<file path="config.mk">
export PLATFORM = ihp-sg13g2
export DESIGN_NAME = ram8_ctrl_flat
export DESIGN_NICKNAME = d
export VERILOG_FILES = /design/src/rtl/ram8_ctrl_if.sv /design/src/rtl/ram8_ctrl.sv /design/src/flat_wrapper.sv
export SDC_FILE = /design/constraint.sdc
export NUM_CORES = 1
export LEC_CHECK = 0
export BUFFER_PORTS_ARGS = -buffer_cell sg13g2_buf_2
export CAP_MARGIN = 20
export CORE_MARGIN = 20
export CORE_UTILIZATION = 40
export CTS_CLUSTER_DIAMETER = 60
export CTS_CLUSTER_SIZE = 4
export DETAILED_ROUTE_END_ITERATION = 8
export PLACE_DENSITY = 0.61
export REMOVE_ABC_BUFFERS = 1
export SYNTH_ARGS = -nofsm -noshare
export SYNTH_HDL_FRONTEND = slang
export SYNTH_SLANG_ARGS = --single-unit
export TNS_END_PERCENT = 10
</file>
<file path="constraint.sdc">
create_clock -name clk -period 1.5 [get_ports clk]
set_clock_uncertainty 0.1 [all_clocks]
set_input_delay 0.3 -clock clk [delete_from_list [all_inputs] [get_ports clk]]
set_output_delay 0.3 -clock clk [all_outputs]
set_load 0.01 [all_outputs]
</file>
<file path="src/rtl/ram8_ctrl_if.sv">
// ram8_ctrl_if: request/response handshake bundle for the 8x16 RAM controller.
// The master drives requests and response acceptance; the slave (the RAM controller) answers.
interface ram8_ctrl_if;
    logic        in_valid;
    logic        in_ready;
    logic        we;
    logic [2:0]  address;
    logic [15:0] in_data;
    logic        out_valid;
    logic        out_ready;
    logic [15:0] out_data;
    logic        busy;

    modport master (
        output in_valid, we, address, in_data, out_ready,
        input  in_ready, out_valid, out_data, busy
    );

    modport slave (
        input  in_valid, we, address, in_data, out_ready,
        output in_ready, out_valid, out_data, busy
    );
endinterface

</file>
<file path="src/rtl/ram8_ctrl.sv">
// ram8_ctrl: 8 x 16-bit RAM with a one-cycle valid/ready request/response port.
// Define RAM8_CTRL_CLEAR_EN to build in the power-on clear sequencer (8 busy cycles zeroing every word).
module ram8_ctrl (
    input  logic       clk,
    input  logic       reset_n,
    ram8_ctrl_if.slave bus
);
    logic [15:0] mem_r [8];

    logic        busy_s;
    logic        clr_we_s;
    logic [2:0]  clr_addr_s;
    logic        accept_s;
    logic        mem_we_s;
    logic [2:0]  mem_addr_s;
    logic [15:0] mem_wdata_s;
    logic        out_valid_r;
    logic [15:0] out_data_r;

`ifdef RAM8_CTRL_CLEAR_EN
    localparam logic [0:0] ST_CLEAR = 1'b0;
    localparam logic [0:0] ST_IDLE  = 1'b1;

    logic [0:0] state_r;
    logic [2:0] cnt_r;

    // Clear sequencer: walks cnt through every word once, then parks in IDLE until reset.
    always_ff @(posedge clk or negedge reset_n) begin
        if (!reset_n) begin
            state_r <= ST_CLEAR;
            cnt_r   <= 3'd0;
        end else begin
            case (state_r)
                ST_CLEAR: begin
                    cnt_r <= cnt_r + 3'd1;
                    if (cnt_r == 3'd7) begin
                        state_r <= ST_IDLE;
                    end else begin
                        state_r <= ST_CLEAR;
                    end
                end
                ST_IDLE: begin
                    state_r <= ST_IDLE;
                    cnt_r   <= cnt_r;
                end
                default: begin
                    state_r <= ST_CLEAR;
                    cnt_r   <= 3'd0;
                end
            endcase
        end
    end

    assign busy_s     = (state_r == ST_CLEAR);
    assign clr_we_s   = busy_s;
    assign clr_addr_s = cnt_r;
`else
    assign busy_s     = 1'b0;
    assign clr_we_s   = 1'b0;
    assign clr_addr_s = 3'd0;
`endif

    assign bus.in_ready  = !busy_s && (!out_valid_r || bus.out_ready);
    assign accept_s      = bus.in_valid && bus.in_ready;
    assign bus.busy      = busy_s;
    assign bus.out_valid = out_valid_r;
    assign bus.out_data  = out_data_r;

    // Write-port select: the clear sequencer owns the array while busy, otherwise accepted writes.
    always_comb begin
        mem_we_s    = 1'b0;
        mem_addr_s  = bus.address;
        mem_wdata_s = bus.in_data;
        if (clr_we_s) begin
            mem_we_s    = 1'b1;
            mem_addr_s  = clr_addr_s;
            mem_wdata_s = 16'h0000;
        end else if (accept_s && bus.we) begin
            mem_we_s    = 1'b1;
        end else begin
            mem_we_s    = 1'b0;
        end
    end

    // Storage array: deliberately not reset, contents only change through the write port.
    always_ff @(posedge clk) begin
        if (mem_we_s) begin
            mem_r[mem_addr_s] <= mem_wdata_s;
        end
    end

    // Response register: loads on acceptance (write echoes data, read returns pre-edge contents),
    // drops when the consumer takes it without a replacement, and holds while stalled.
    always_ff @(posedge clk or negedge reset_n) begin
        if (!reset_n) begin
            out_valid_r <= 1'b0;
            out_data_r  <= 16'h0000;
        end else if (accept_s) begin
            out_valid_r <= 1'b1;
            out_data_r  <= bus.we ? bus.in_data : mem_r[bus.address];
        end else if (bus.out_ready) begin
            out_valid_r <= 1'b0;
            out_data_r  <= out_data_r;
        end else begin
            out_valid_r <= out_valid_r;
            out_data_r  <= out_data_r;
        end
    end
endmodule

</file>
<file path="src/flat_wrapper.sv">
// flat-port wrapper written by rule: the top's interface ports become plain ports
module ram8_ctrl_flat 
  (clk, reset_n, bus_in_valid, bus_we, bus_address, bus_in_data, bus_out_ready, bus_in_ready, bus_out_valid, bus_out_data, bus_busy);
  ram8_ctrl_if bus_i ();
  input  logic clk;
  input  logic reset_n;
  input wire logic [$bits(bus_i.in_valid)-1:0] bus_in_valid;
  input wire logic [$bits(bus_i.we)-1:0] bus_we;
  input wire logic [$bits(bus_i.address)-1:0] bus_address;
  input wire logic [$bits(bus_i.in_data)-1:0] bus_in_data;
  input wire logic [$bits(bus_i.out_ready)-1:0] bus_out_ready;
  output wire logic [$bits(bus_i.in_ready)-1:0] bus_in_ready;
  output wire logic [$bits(bus_i.out_valid)-1:0] bus_out_valid;
  output wire logic [$bits(bus_i.out_data)-1:0] bus_out_data;
  output wire logic [$bits(bus_i.busy)-1:0] bus_busy;
  assign bus_i.in_valid = bus_in_valid;
  assign bus_i.we = bus_we;
  assign bus_i.address = bus_address;
  assign bus_i.in_data = bus_in_data;
  assign bus_i.out_ready = bus_out_ready;
  assign bus_in_ready = bus_i.in_ready;
  assign bus_out_valid = bus_i.out_valid;
  assign bus_out_data = bus_i.out_data;
  assign bus_busy = bus_i.busy;
  ram8_ctrl u_core (.clk(clk), .reset_n(reset_n), .bus(bus_i));
endmodule
</file>
# Word-level counts from Yosys, hierarchy flattened
# Memory sizes are Yosys's and may differ from the RTL's. A register that Yosys moved wholly into a read port is not among the register bits.
# Index checks and enable logic that the tools add are counted.
[totals]
word_cells = 13
output_inout_bits = 19
regBits = 1
input_bits = 24
mem_bits_rw = 128
memories = 1
[classes]
mux = 5
n_reduce_logical = 6
[memory_table]
columns = ["memory", "words", "word_bits", "read_ports", "rd_clocked_by_memory_dff", "wr", "line_no", "rtl"]
rows = [
  ["u_core.mem_r", 8, 16, 1, 1, 1, "ram8_ctrl.sv:8", "logic [15:0] mem_r [8];"],
]
[ops]
columns = ["op", "n"]
rows = [
  ["2-to-1 mux 1 bit", 5],
  ["logical AND 1 bit", 2],
  ["logical NOT 1 bit", 2],
  ["nonzero test 2 bit", 1],
  ["logical OR 1 bit", 1],
]

# Longest topological paths before layout
# Gate-level depths: netlist of run 1.
[logic_depth]
depth_word = 7
depth_mapped = 7

# Worst setup path before layout of run 1
# OpenSTA, ideal clock, no wires.
[synth_timing]
path_type = "input to register"
start = "input bus_out_ready"
end = "memory u_core.mem_r[3][10]"
setup_slack_ns = 0.205
setup_time_ns = 0.122
cell_stages = 6
arrival_ns = 1.073
path_cell_list = "nand2b_2 -> nand4_1 -> nor2_1 -> buf_8 -> buf_16 -> mux2_1"
[synth_between]
elab_chain_len = 6
[synth_lines]
columns = ["element", "line_no", "rtl"]
rows = [
  ["start, declared", "flat_wrapper.sv:11", "input wire logic [$bits(bus_i.out_ready)-1:0] bus_out_ready;"],
  ["logical OR 1 bit", "ram8_ctrl.sv:63", "assign bus.in_ready = !busy_s && (!out_valid_r || bus.out_ready);"],
  ["logical AND 1 bit", "ram8_ctrl.sv:64", "assign accept_s = bus.in_valid && bus.in_ready;"],
  ["logical AND 1 bit", "ram8_ctrl.sv:78", "end else if (accept_s && bus.we) begin"],
  ["2-to-1 mux 1 bit", "ram8_ctrl.sv:78", ""],
  ["2-to-1 mux 1 bit", "ram8_ctrl.sv:87", "if (mem_we_s) begin"],
  ["2-to-1 mux 1 bit (implied by the code)", "ram8_ctrl.sv:88", "mem_r[mem_addr_s] <= mem_wdata_s;"],
  ["end, declared", "ram8_ctrl.sv:8", ""],
]
# No other way between the ends.

# Final worst setup path of run 1
[layout_timing]
start = "input bus_in_valid"
end = "memory u_core.mem_r[7][14]"
[layout_between]
elab_chain_len = 5
[layout_lines]
columns = ["element", "line_no", "rtl"]
rows = [
  ["start, declared", "flat_wrapper.sv:7", "input wire logic [$bits(bus_i.in_valid)-1:0] bus_in_valid;"],
  ["logical AND 1 bit", "ram8_ctrl.sv:64", ""],
  ["logical AND 1 bit", "ram8_ctrl.sv:78", ""],
  ["2-to-1 mux 1 bit", "ram8_ctrl.sv:78", ""],
  ["2-to-1 mux 1 bit", "ram8_ctrl.sv:87", ""],
  ["2-to-1 mux 1 bit (implied by the code)", "ram8_ctrl.sv:88", ""],
]
# No other way between the ends.

==> results of run 1 <==
-- final timing paths --
path                       slack [ns]  cells past startpoint                                start                                   to
min                              0.03                      2                       bus_in_data[8]         u_core.mem_r[2][8]$_DFFE_PP_
max reg2reg                      0.22                      6     u_core.bus.out_valid$_DFFE_PN0P_        u_core.mem_r[7][14]$_DFFE_PP_
min reg2reg                      0.20                      2  u_core.bus.out_data[10]$_DFFE_PN0P_  u_core.bus.out_data[10]$_DFFE_PN0P_
min in group asynchronous        0.37                      2                              reset_n  u_core.bus.out_data[12]$_DFFE_PN0P_
max in group asynchronous        0.51                      3                              reset_n  u_core.bus.out_data[13]$_DFFE_PN0P_
max                              0.08                      7                         bus_in_valid        u_core.mem_r[7][14]$_DFFE_PP_
-- worst max-delay path, stage by stage --
cell and delay, ns:
dlygate4sd3_1 0.35, buf_2 0.10, nand4_1 0.12, buf_1 0.14, nor2_1 0.16, buf_2 0.20
mux2_1 0.20
-- stage by stage --
stage	instances	hold slack, ns
finish	810	0.02938
global route	810	0.004933
CTS	805	0.005797
detailed placement	738	0.1929
global placement	738	0.1896
floorplan	599	0.1968
-- area by class of cell --
cell class	count	area [um^2]	area share (%)
multi-input cells	321	4775	30.10
flip-flops and latches	145	7103	44.77
repair buffers	147	1432	9.022
inverters	4	34.47	0.2173
tie cells	129	936.2	5.901
clock inverters	15	81.65	0.5146
clock buffers	49	1504	9.480
-- routing by layer --
metal / wire length (um) / GRT usage [%] / vias to the layer above / share of wire (%)
Metal5: 0 / 0 / - / 0
Metal1: - / - / 2447 / -
Metal4: 369 / 0.09208 / 0 / 1.5
Metal3: 11520 / 11.96 / 62 / 47
Metal2: 12860 / 16.76 / 2173 / 52
-- power by group --
| part | internal [mW] | switching (mW) |
|---|---|---|
| combinational | 0.768 | 0.452 |
| clock | 3.19 | 1.39 |
| sequential | 6.34 | 0.299 |
| total | 10.3 | 2.14 |
-- kinds of logic (layout without fill, tap and decap cells) --
logic type             Yosys count  in the layout
buffers and inverters           59            215
flip-flops                     145            145
AND/OR/NAND/NOR                 75             75
other                            2            129
multiplexers                   180            180
AO/OA/AOI/OAI                   66             66
-- state kept, by name, indices dropped and copies added, names as in the netlist --
signal,cells
u_core.bus.out_data,16
u_core.mem_r,128
u_core.bus.out_valid,1
-- what timing repair did --
item                                   CTS  global route
setup buffers                            0             0
setup endpoints to repair                0             1
hold buffers                             3             5
endpoints found under the hold margin    3            11
-- cell usage after synthesis, types with 2 or more instances --
cell type | number | area, um^2
nor3_2 | 2 | 32.66
buf_2 | 9 | 81.65
nand4_1 | 2 | 21.77
buf_16 | 8 | 362.9
buf_1 | 26 | 188.7
and4_1 | 2 | 29.03
buf_4 | 4 | 58.06
mux2_1 | 169 | 3066
a22oi_1 | 30 | 325.5
nand3_1 | 4 | 36.29
a221oi_1 | 11 | 159.7
a21o_1 | 2 | 25.40
inv_1 | 3 | 16.33
dfrbpq_1 | 145 | 7103
nor2_1 | 13 | 94.35
nand2_1 | 7 | 50.80
mux4_1 | 5 | 190.5
buf_8 | 8 | 188.7
nand2b_1 | 26 | 235.9
o21ai_1 | 18 | 163.3
nor2b_1 | 12 | 108.9
mux2_2 | 6 | 119.8
and2_1 | 5 | 45.36
a21oi_1 | 5 | 45.36
==> results_dict.tcl, run 1 <==
set metrics [dict create \
    syn_to_final_growth_pct 23.88 \
    postLayoutCoreUtil_pct 51.10 \
    vias 4682 \
    row_count 46 \
    synth_xor_area_share_pct 0 \
    wl_per_cell_um 30.55 \
    tns_ns 0 \
    yosysSeqAreaShare_pct 55.47 \
    diodes 0 \
    setup_ws_ns 0.08259 \
    setup_viol 0 \
    die_w_um 218.9 \
    syn_area_um2 12810 \
    dieArea_um2 47930 \
    clock.fmax_ghz 0.7055 \
    hold_viol 0 \
    grt_first_pass_wirelength_mm 37.86 \
    numCtsBuffers 49 \
    synth_ff_type "dfrbpq_1" \
    gp_congestion 0.4806 \
    netlist_instances 527 \
    viasPerCell 5.780 \
    grt_pass1_vias 5187 \
    ctsHtreeMaxLevel 5 \
    clk_pin_slew_ns 0.02 \
    power.density_nw_per_um2 784.2 \
    layout-drive-gt1-share_pct 17.04 \
    ys_types 29 \
    clockBufferDepth 3 \
    p_total_mw 12.44 \
    yosys.area_share.simple_pct 5.299 \
    route.detailed.drc 0 \
    design_area_um2 15870 \
    drtIter0Drc 176 \
    final_cell_mix "mux2_1 (169), dfrbpq_1 (145), tiehi (128), buf_2 (65), buf_1 (60)" \
    ys_warn_count 1 \
    dieHeight_um 218.9 \
    crit_fanout 7 \
    fin_crit_ns 1.417 \
    tightestPinTransition_ns 0.3445 \
    fin_crit_sh_pct 94.49 \
    post-dp-hpwl_mm 18.29 \
    cp.arrival_ns 1.57 \
    postRouteAntennaNets 0 \
    routed_wl_mm 24.75 \
    synth_comb_area_leader "multiplexers" \
    violations "max-fanout violations" \
    synth_compound_area_share_pct 5.616 \
    antenna_found_initial 0 \
    initial_core_util_pct 41.25 \
    vdd_drop_max_v 0.01225 \
    io_buffers 41 \
    final_common_cell "mux2_1" \
    overflow 0 \
    outcome "complete, but fails checks" \
    avgSynthCellArea_um2 24.30 \
    num_tap_cells 0 \
    power.leakage_nw 1066 \
    finalNetCount 821 \
    ys_seq_elements 145 \
    placed_cell_area_um2 14150 \
    max-cap-violations 0 \
    synth_mux_area_share_pct 26.37 \
    rsz0062_at_grt "yes" \
    cts.sinks 145 \
    hold_path_class "input pin to flip-flop" \
    grt_usage_pct 7.076 \
    cp-end-kind "flip-flop" \
    fillCellCount 1685 \
    core_um2 31050 \
    report.final.slew_viol_count 0 \
    grt_max_degree 17 \
    cp_data_required_time_ns 1.66 \
    slew_headroom_pct 86.26 \
    root_buffer "buf_8" \
    fanout_violations 1 \
    worstSetupStartpointType "input pin" \
    crit_type "input pin to flip-flop" \
    io_pins 43 \
    drtPass1Iterations 4 \
    ctsResizeCount 0 \
    place_ws_ns -0.02210 \
    cts_tree "built" \
    worstSkewPairLatency_ns 0.38 \
]
(Power assumes the default switching activity.)
==> inputs of run 2 (changes only) <==
- CORE_ASPECT_RATIO: not set -> 0.6
==> results_dict.tcl, run 2 (synthesized netlist as in run 1, its figures left out) <==
set metrics [dict create \
    outcome "complete, but fails checks" \
    violations "max-fanout violations" \
    viasPerCell 5.779 \
    vdd_drop_max_v 0.008042 \
    cp.arrival_ns 1.43 \
    layout-drive-gt1-share_pct 17.32 \
    p_total_mw 12.45 \
    final_cell_mix "mux2_1 (169), dfrbpq_1 (145), tiehi (128), buf_2 (66), buf_1 (50)" \
    row_count 35 \
    grt_pass1_vias 5185 \
    finalNetCount 802 \
    core_um2 30480 \
    overflow 0 \
    worstSetupStartpointType "flip-flop" \
    hold_path_class "input pin to flip-flop" \
    wl_per_cell_um 32.09 \
    grt_max_degree 17 \
    antenna_found_initial 0 \
    grt_first_pass_wirelength_mm 38.74 \
    crit_type "flip-flop to flip-flop" \
    ctsHtreeMaxLevel 5 \
    post-dp-hpwl_mm 18.49 \
    cts_post_setup_buffers_inserted 0 \
    numCtsBuffers 49 \
    worstHoldPathCells 2 \
    setup_ws_ns 0.2134 \
    drtIter0Drc 141 \
    dieHeight_um 178.6 \
    max-cap-violations 0 \
    cts.sinks 145 \
    cts_hold_buf 0 \
    power.density_nw_per_um2 796.5 \
    largest_register_ffs 128 \
    clockBufferDepth 3 \
    fin_crit_ns 1.287 \
    num_tap_cells 0 \
    rsz0062_at_grt "no" \
    syn_to_final_growth_pct 22.07 \
    place_ws_ns 0.01916 \
    setup_viol 0 \
    vias 4571 \
    worstSkewPairLatency_ns 0.36 \
    report.final.slew_viol_count 0 \
    slew_headroom_pct 85.13 \
    cp_data_required_time_ns 1.64 \
    initial_core_util_pct 42.02 \
    route.detailed.drc 0 \
    gp_congestion 0.4711 \
    ff2ff_path_depth 6 \
    multi_input_area_um2 4775 \
    io_buffers 41 \
    final_common_cell "mux2_1" \
    crit_fanout 6 \
    fanout_violations 1 \
    clk_pin_slew_ns 0.03 \
    root_buffer "buf_8" \
    drtPass1Iterations 4 \
    tightestPinTransition_ns 0.3729 \
    clock.fmax_ghz 0.7772 \
    routed_wl_mm 25.38 \
    grt_usage_pct 7.113 \
    die_w_um 271.0 \
    ctsResizeCount 0 \
    power.leakage_nw 1033 \
    diodes 0 \
    seqCellArea_um2 7103 \
    top_register "u_core.mem_r" \
    hold_viol 0 \
    dieArea_um2 48400 \
    cp-end-kind "flip-flop" \
    fillCellCount 1688 \
    cts_tree "built" \
    io_pins 43 \
    postRouteAntennaNets 0 \
    fin_crit_sh_pct 85.77 \
]
-- run 2: area by class of cell --
class,instances,area share [%]
multi-input combinational,321,30.54
clock inverter,15,0.5222
timing repair buffer,128,7.671
clock buffer,49,9.621
sequential,145,45.43
tie,129,5.988
inverter,4,0.2205
-- run 2: worst paths after layout --
path | startpoint | slack [ns] | endpoint
setup reg to reg | u_core.bus.out_valid$_DFFE_PN0P_ | 0.21 | u_core.mem_r[6][7]$_DFFE_PP_
hold / removal | bus_in_valid | 0.03 | u_core.bus.out_valid$_DFFE_PN0P_
hold reg to reg | u_core.bus.out_data[2]$_DFFE_PN0P_ | 0.20 | u_core.bus.out_data[2]$_DFFE_PN0P_
max in group asynchronous | reset_n | 0.89 | u_core.bus.out_data[9]$_DFFE_PN0P_
min in group asynchronous | reset_n | 0.14 | u_core.bus.out_data[6]$_DFFE_PN0P_
setup / recovery | u_core.bus.out_valid$_DFFE_PN0P_ | 0.21 | u_core.mem_r[6][7]$_DFFE_PP_
-- run 2: per-layer routing --
metal   share of wire [%]  up-vias  GRT usage, %  routed length (um)
Metal1                  -     2394             -                   -
Metal2                 51     2144         16.31               12870
Metal3                 49       33         12.55               12350
Metal4               0.66        0             0                 167
Metal5                  0        -             0                   0
-- run 2: where the power goes --
| group | internal (mW) | switching (mW) |
|---|---|---|
| clock | 3.19 | 1.43 |
| combinational | 0.748 | 0.453 |
| sequential | 6.34 | 0.296 |
-- run 2: worst max-delay path, stage by stage, from the launching register on --
cell and delay (ns):
dfrbpq_1 0.18, nand2b_2 0.05, nand4_1 0.12, buf_1 0.12, nor2_1 0.20, buf_2 0.21, mux2_1 0.18
-- run 2: metrics by stage --
stage	hold WS [ns]	cell area [um^2]	setup TNS (ns)	std cells	utilization [%]
2_1_floorplan	0.1968	12850	-18.68	599	-
3_3_place_gp	0.1886	14050	0	727	46.09
3_5_place_dp	0.1884	14050	0	727	46.09
4_1_cts	0.01808	15630	0	791	51.29
5_1_grt	0.01875	15630	0	791	51.29
6_report	0.03158	15630	0	791	51.29
==> inputs of run 3 (changes only) <==
- REMOVE_ABC_BUFFERS: 1 -> not set
==> results_dict.tcl, run 3 (synthesized netlist as in run 1, its figures left out) <==
set metrics [dict create \
    cp.arrival_ns 1.49 \
    layout-drive-gt1-share_pct 17.27 \
    core_um2 30480 \
    violations "max-fanout violations" \
    place_inst 735 \
    placed_cell_area_um2 14180 \
    vdd_drop_max_v 0.01551 \
    hold_end "u_core.bus.out_valid$_DFFE_PN0P_" \
    top_register "u_core.mem_r" \
    drtIter0Drc 153 \
    dieHeight_um 178.6 \
    fin_crit_ns 1.352 \
    ctsResizeCount 0 \
    cts_post_setup_buffers_inserted 0 \
    power.density_nw_per_um2 789.7 \
    grt_max_degree 17 \
    dieArea_um2 48400 \
    ctsHtreeMaxLevel 5 \
    route.detailed.drc 0 \
    setup_ws_ns 0.1478 \
    p_int_mw 10.29 \
    setup_viol 0 \
    switching_power_mw 2.162 \
    overflow 0 \
    io_buffers 41 \
    max-cap-violations 0 \
    cts_tree "built" \
    wl_per_cell_um 31.49 \
    worstSetupStartpointType "flip-flop" \
    gp_congestion 0.4686 \
    antenna_found_initial 0 \
    switching_share_pct 17.37 \
    rsz0062_at_grt "no" \
    tightestPinTransition_ns 0.3160 \
    worstPathCellList "nand2b_2 > nand4_1 > buf_1 > nor2_1 > buf_4 > mux2_1" \
    crit_family "simple AND/OR/NAND/NOR gates" \
    crit_path_top_delay_cell "buf_4" \
    diodes 0 \
    grt_first_pass_wirelength_mm 38.33 \
    reg2reg_from "u_core.bus.out_valid$_DFFE_PN0P_" \
    fanout_violations 1 \
    power.leakage_nw 1033 \
    num_tap_cells 0 \
    numCtsBuffers 49 \
    routed_wl_mm 25.16 \
    cts.sinks 145 \
    min_from "bus_in_valid" \
    finalNetCount 810 \
    slew_headroom_pct 87.40 \
    clock.fmax_ghz 0.7395 \
    root_buffer "buf_8" \
    crit_buf_inv 2 \
    tns_ns 0 \
    initial_core_util_pct 42.02 \
    hold_viol 0 \
    drtPass1Iterations 4 \
    hold_ws_ns 0.02843 \
    comb_power_share_pct 9.8 \
    r2r_setup_slack_ns 0.15 \
    grt_usage_pct 6.997 \
    clk_pin_slew_ns 0.03 \
    crit_start "u_core.bus.out_valid$_DFFE_PN0P_" \
    outcome "complete, but fails checks" \
    cp-end-kind "flip-flop" \
    place_ws_ns -0.05674 \
    multi_input_area_um2 4775 \
    final_common_cell "mux2_1" \
    ff2ff_path_depth 6 \
    layout.cells.non_filler 799 \
    io_pins 43 \
    row_count 35 \
    seqCellArea_um2 7103 \
    cp_data_required_time_ns 1.64 \
    cts_hold_buf 0 \
    viasPerCell 5.750 \
    p_seq_share_pct 53.3 \
    worstHoldPathCells 2 \
    postRouteAntennaNets 0 \
    crit_type "flip-flop to flip-flop" \
    fin_crit_sh_pct 90.15 \
    vias 4594 \
    largest_register_ffs 128 \
    die_w_um 271.0 \
    critPathMaxStageDelay_ns 0.24 \
    final_cell_mix "mux2_1 (169), dfrbpq_1 (145), tiehi (128), buf_2 (65), buf_1 (57)" \
    report.final.slew_viol_count 0 \
    clockPowerShare_pct 37.0 \
    crit_fanout 8 \
    syn_to_final_growth_pct 23.10 \
    clockBufferDepth 3 \
    post-dp-hpwl_mm 18.66 \
    grt_pass1_vias 5243 \
    fillCellCount 1653 \
    reg2reg_to "u_core.mem_r[4][13]$_DFFE_PP_" \
    hold_path_class "input pin to flip-flop" \
    worstSkewPairLatency_ns 0.36 \
    design_area_um2 15770 \
]
[run 3: changes by cell type in the layout (fill, tap and decap cells not counted), sizes merged]
cell,change
buf,+8
[run 3: power by group through the flow]
stage / clock network (mW) / registers (mW) / logic, mW
2_1_floorplan: 0 / 6.57 / 0.918
3_3_place_gp: 0 / 6.65 / 1.19
3_5_place_dp: 0 / 6.68 / 1.21
4_1_cts: 4.63 / 6.64 / 1.23
5_1_grt: 4.82 / 6.70 / 1.33
6_report: 4.60 / 6.63 / 1.22
[run 3: worst max-delay path by stage]
stage,endpoint,slack [ns],cells after the start
floorplan,u_core.mem_r[3][10]$_DFFE_PP_,0.20,6
global placement,u_core.mem_r[4][13]$_DFFE_PP_,-0.07,7
detailed placement,u_core.mem_r[4][13]$_DFFE_PP_,-0.06,7
CTS,u_core.mem_r[4][13]$_DFFE_PP_,0.14,6
global route,u_core.mem_r[4][11]$_DFFE_PP_,0.06,6
finish,u_core.mem_r[4][13]$_DFFE_PP_,0.15,6
[run 3: per-stage QoR]
step | utilization [%] | power, mW
6_report | 51.73 | 12.45
5_1_grt | 51.73 | 12.85
4_1_cts | 51.73 | 12.49
3_5_place_dp | 46.52 | 7.884
3_3_place_gp | 46.52 | 7.840
2_1_floorplan | - | 7.487
[run 3: layout make-up]
class,instances,share of cell area (%)
clock inverter,15,0.5178
timing repair buffer,136,8.447
inverter,4,0.2186
tie,129,5.938
sequential,145,45.05
clock buffer,49,9.540
multi-input combinational,321,30.29
[run 3: layer usage]
metal,wire [um],GRT usage (%)
Metal5,7,0
Metal4,223,0
Metal3,12290,12.49
Metal2,12640,15.85
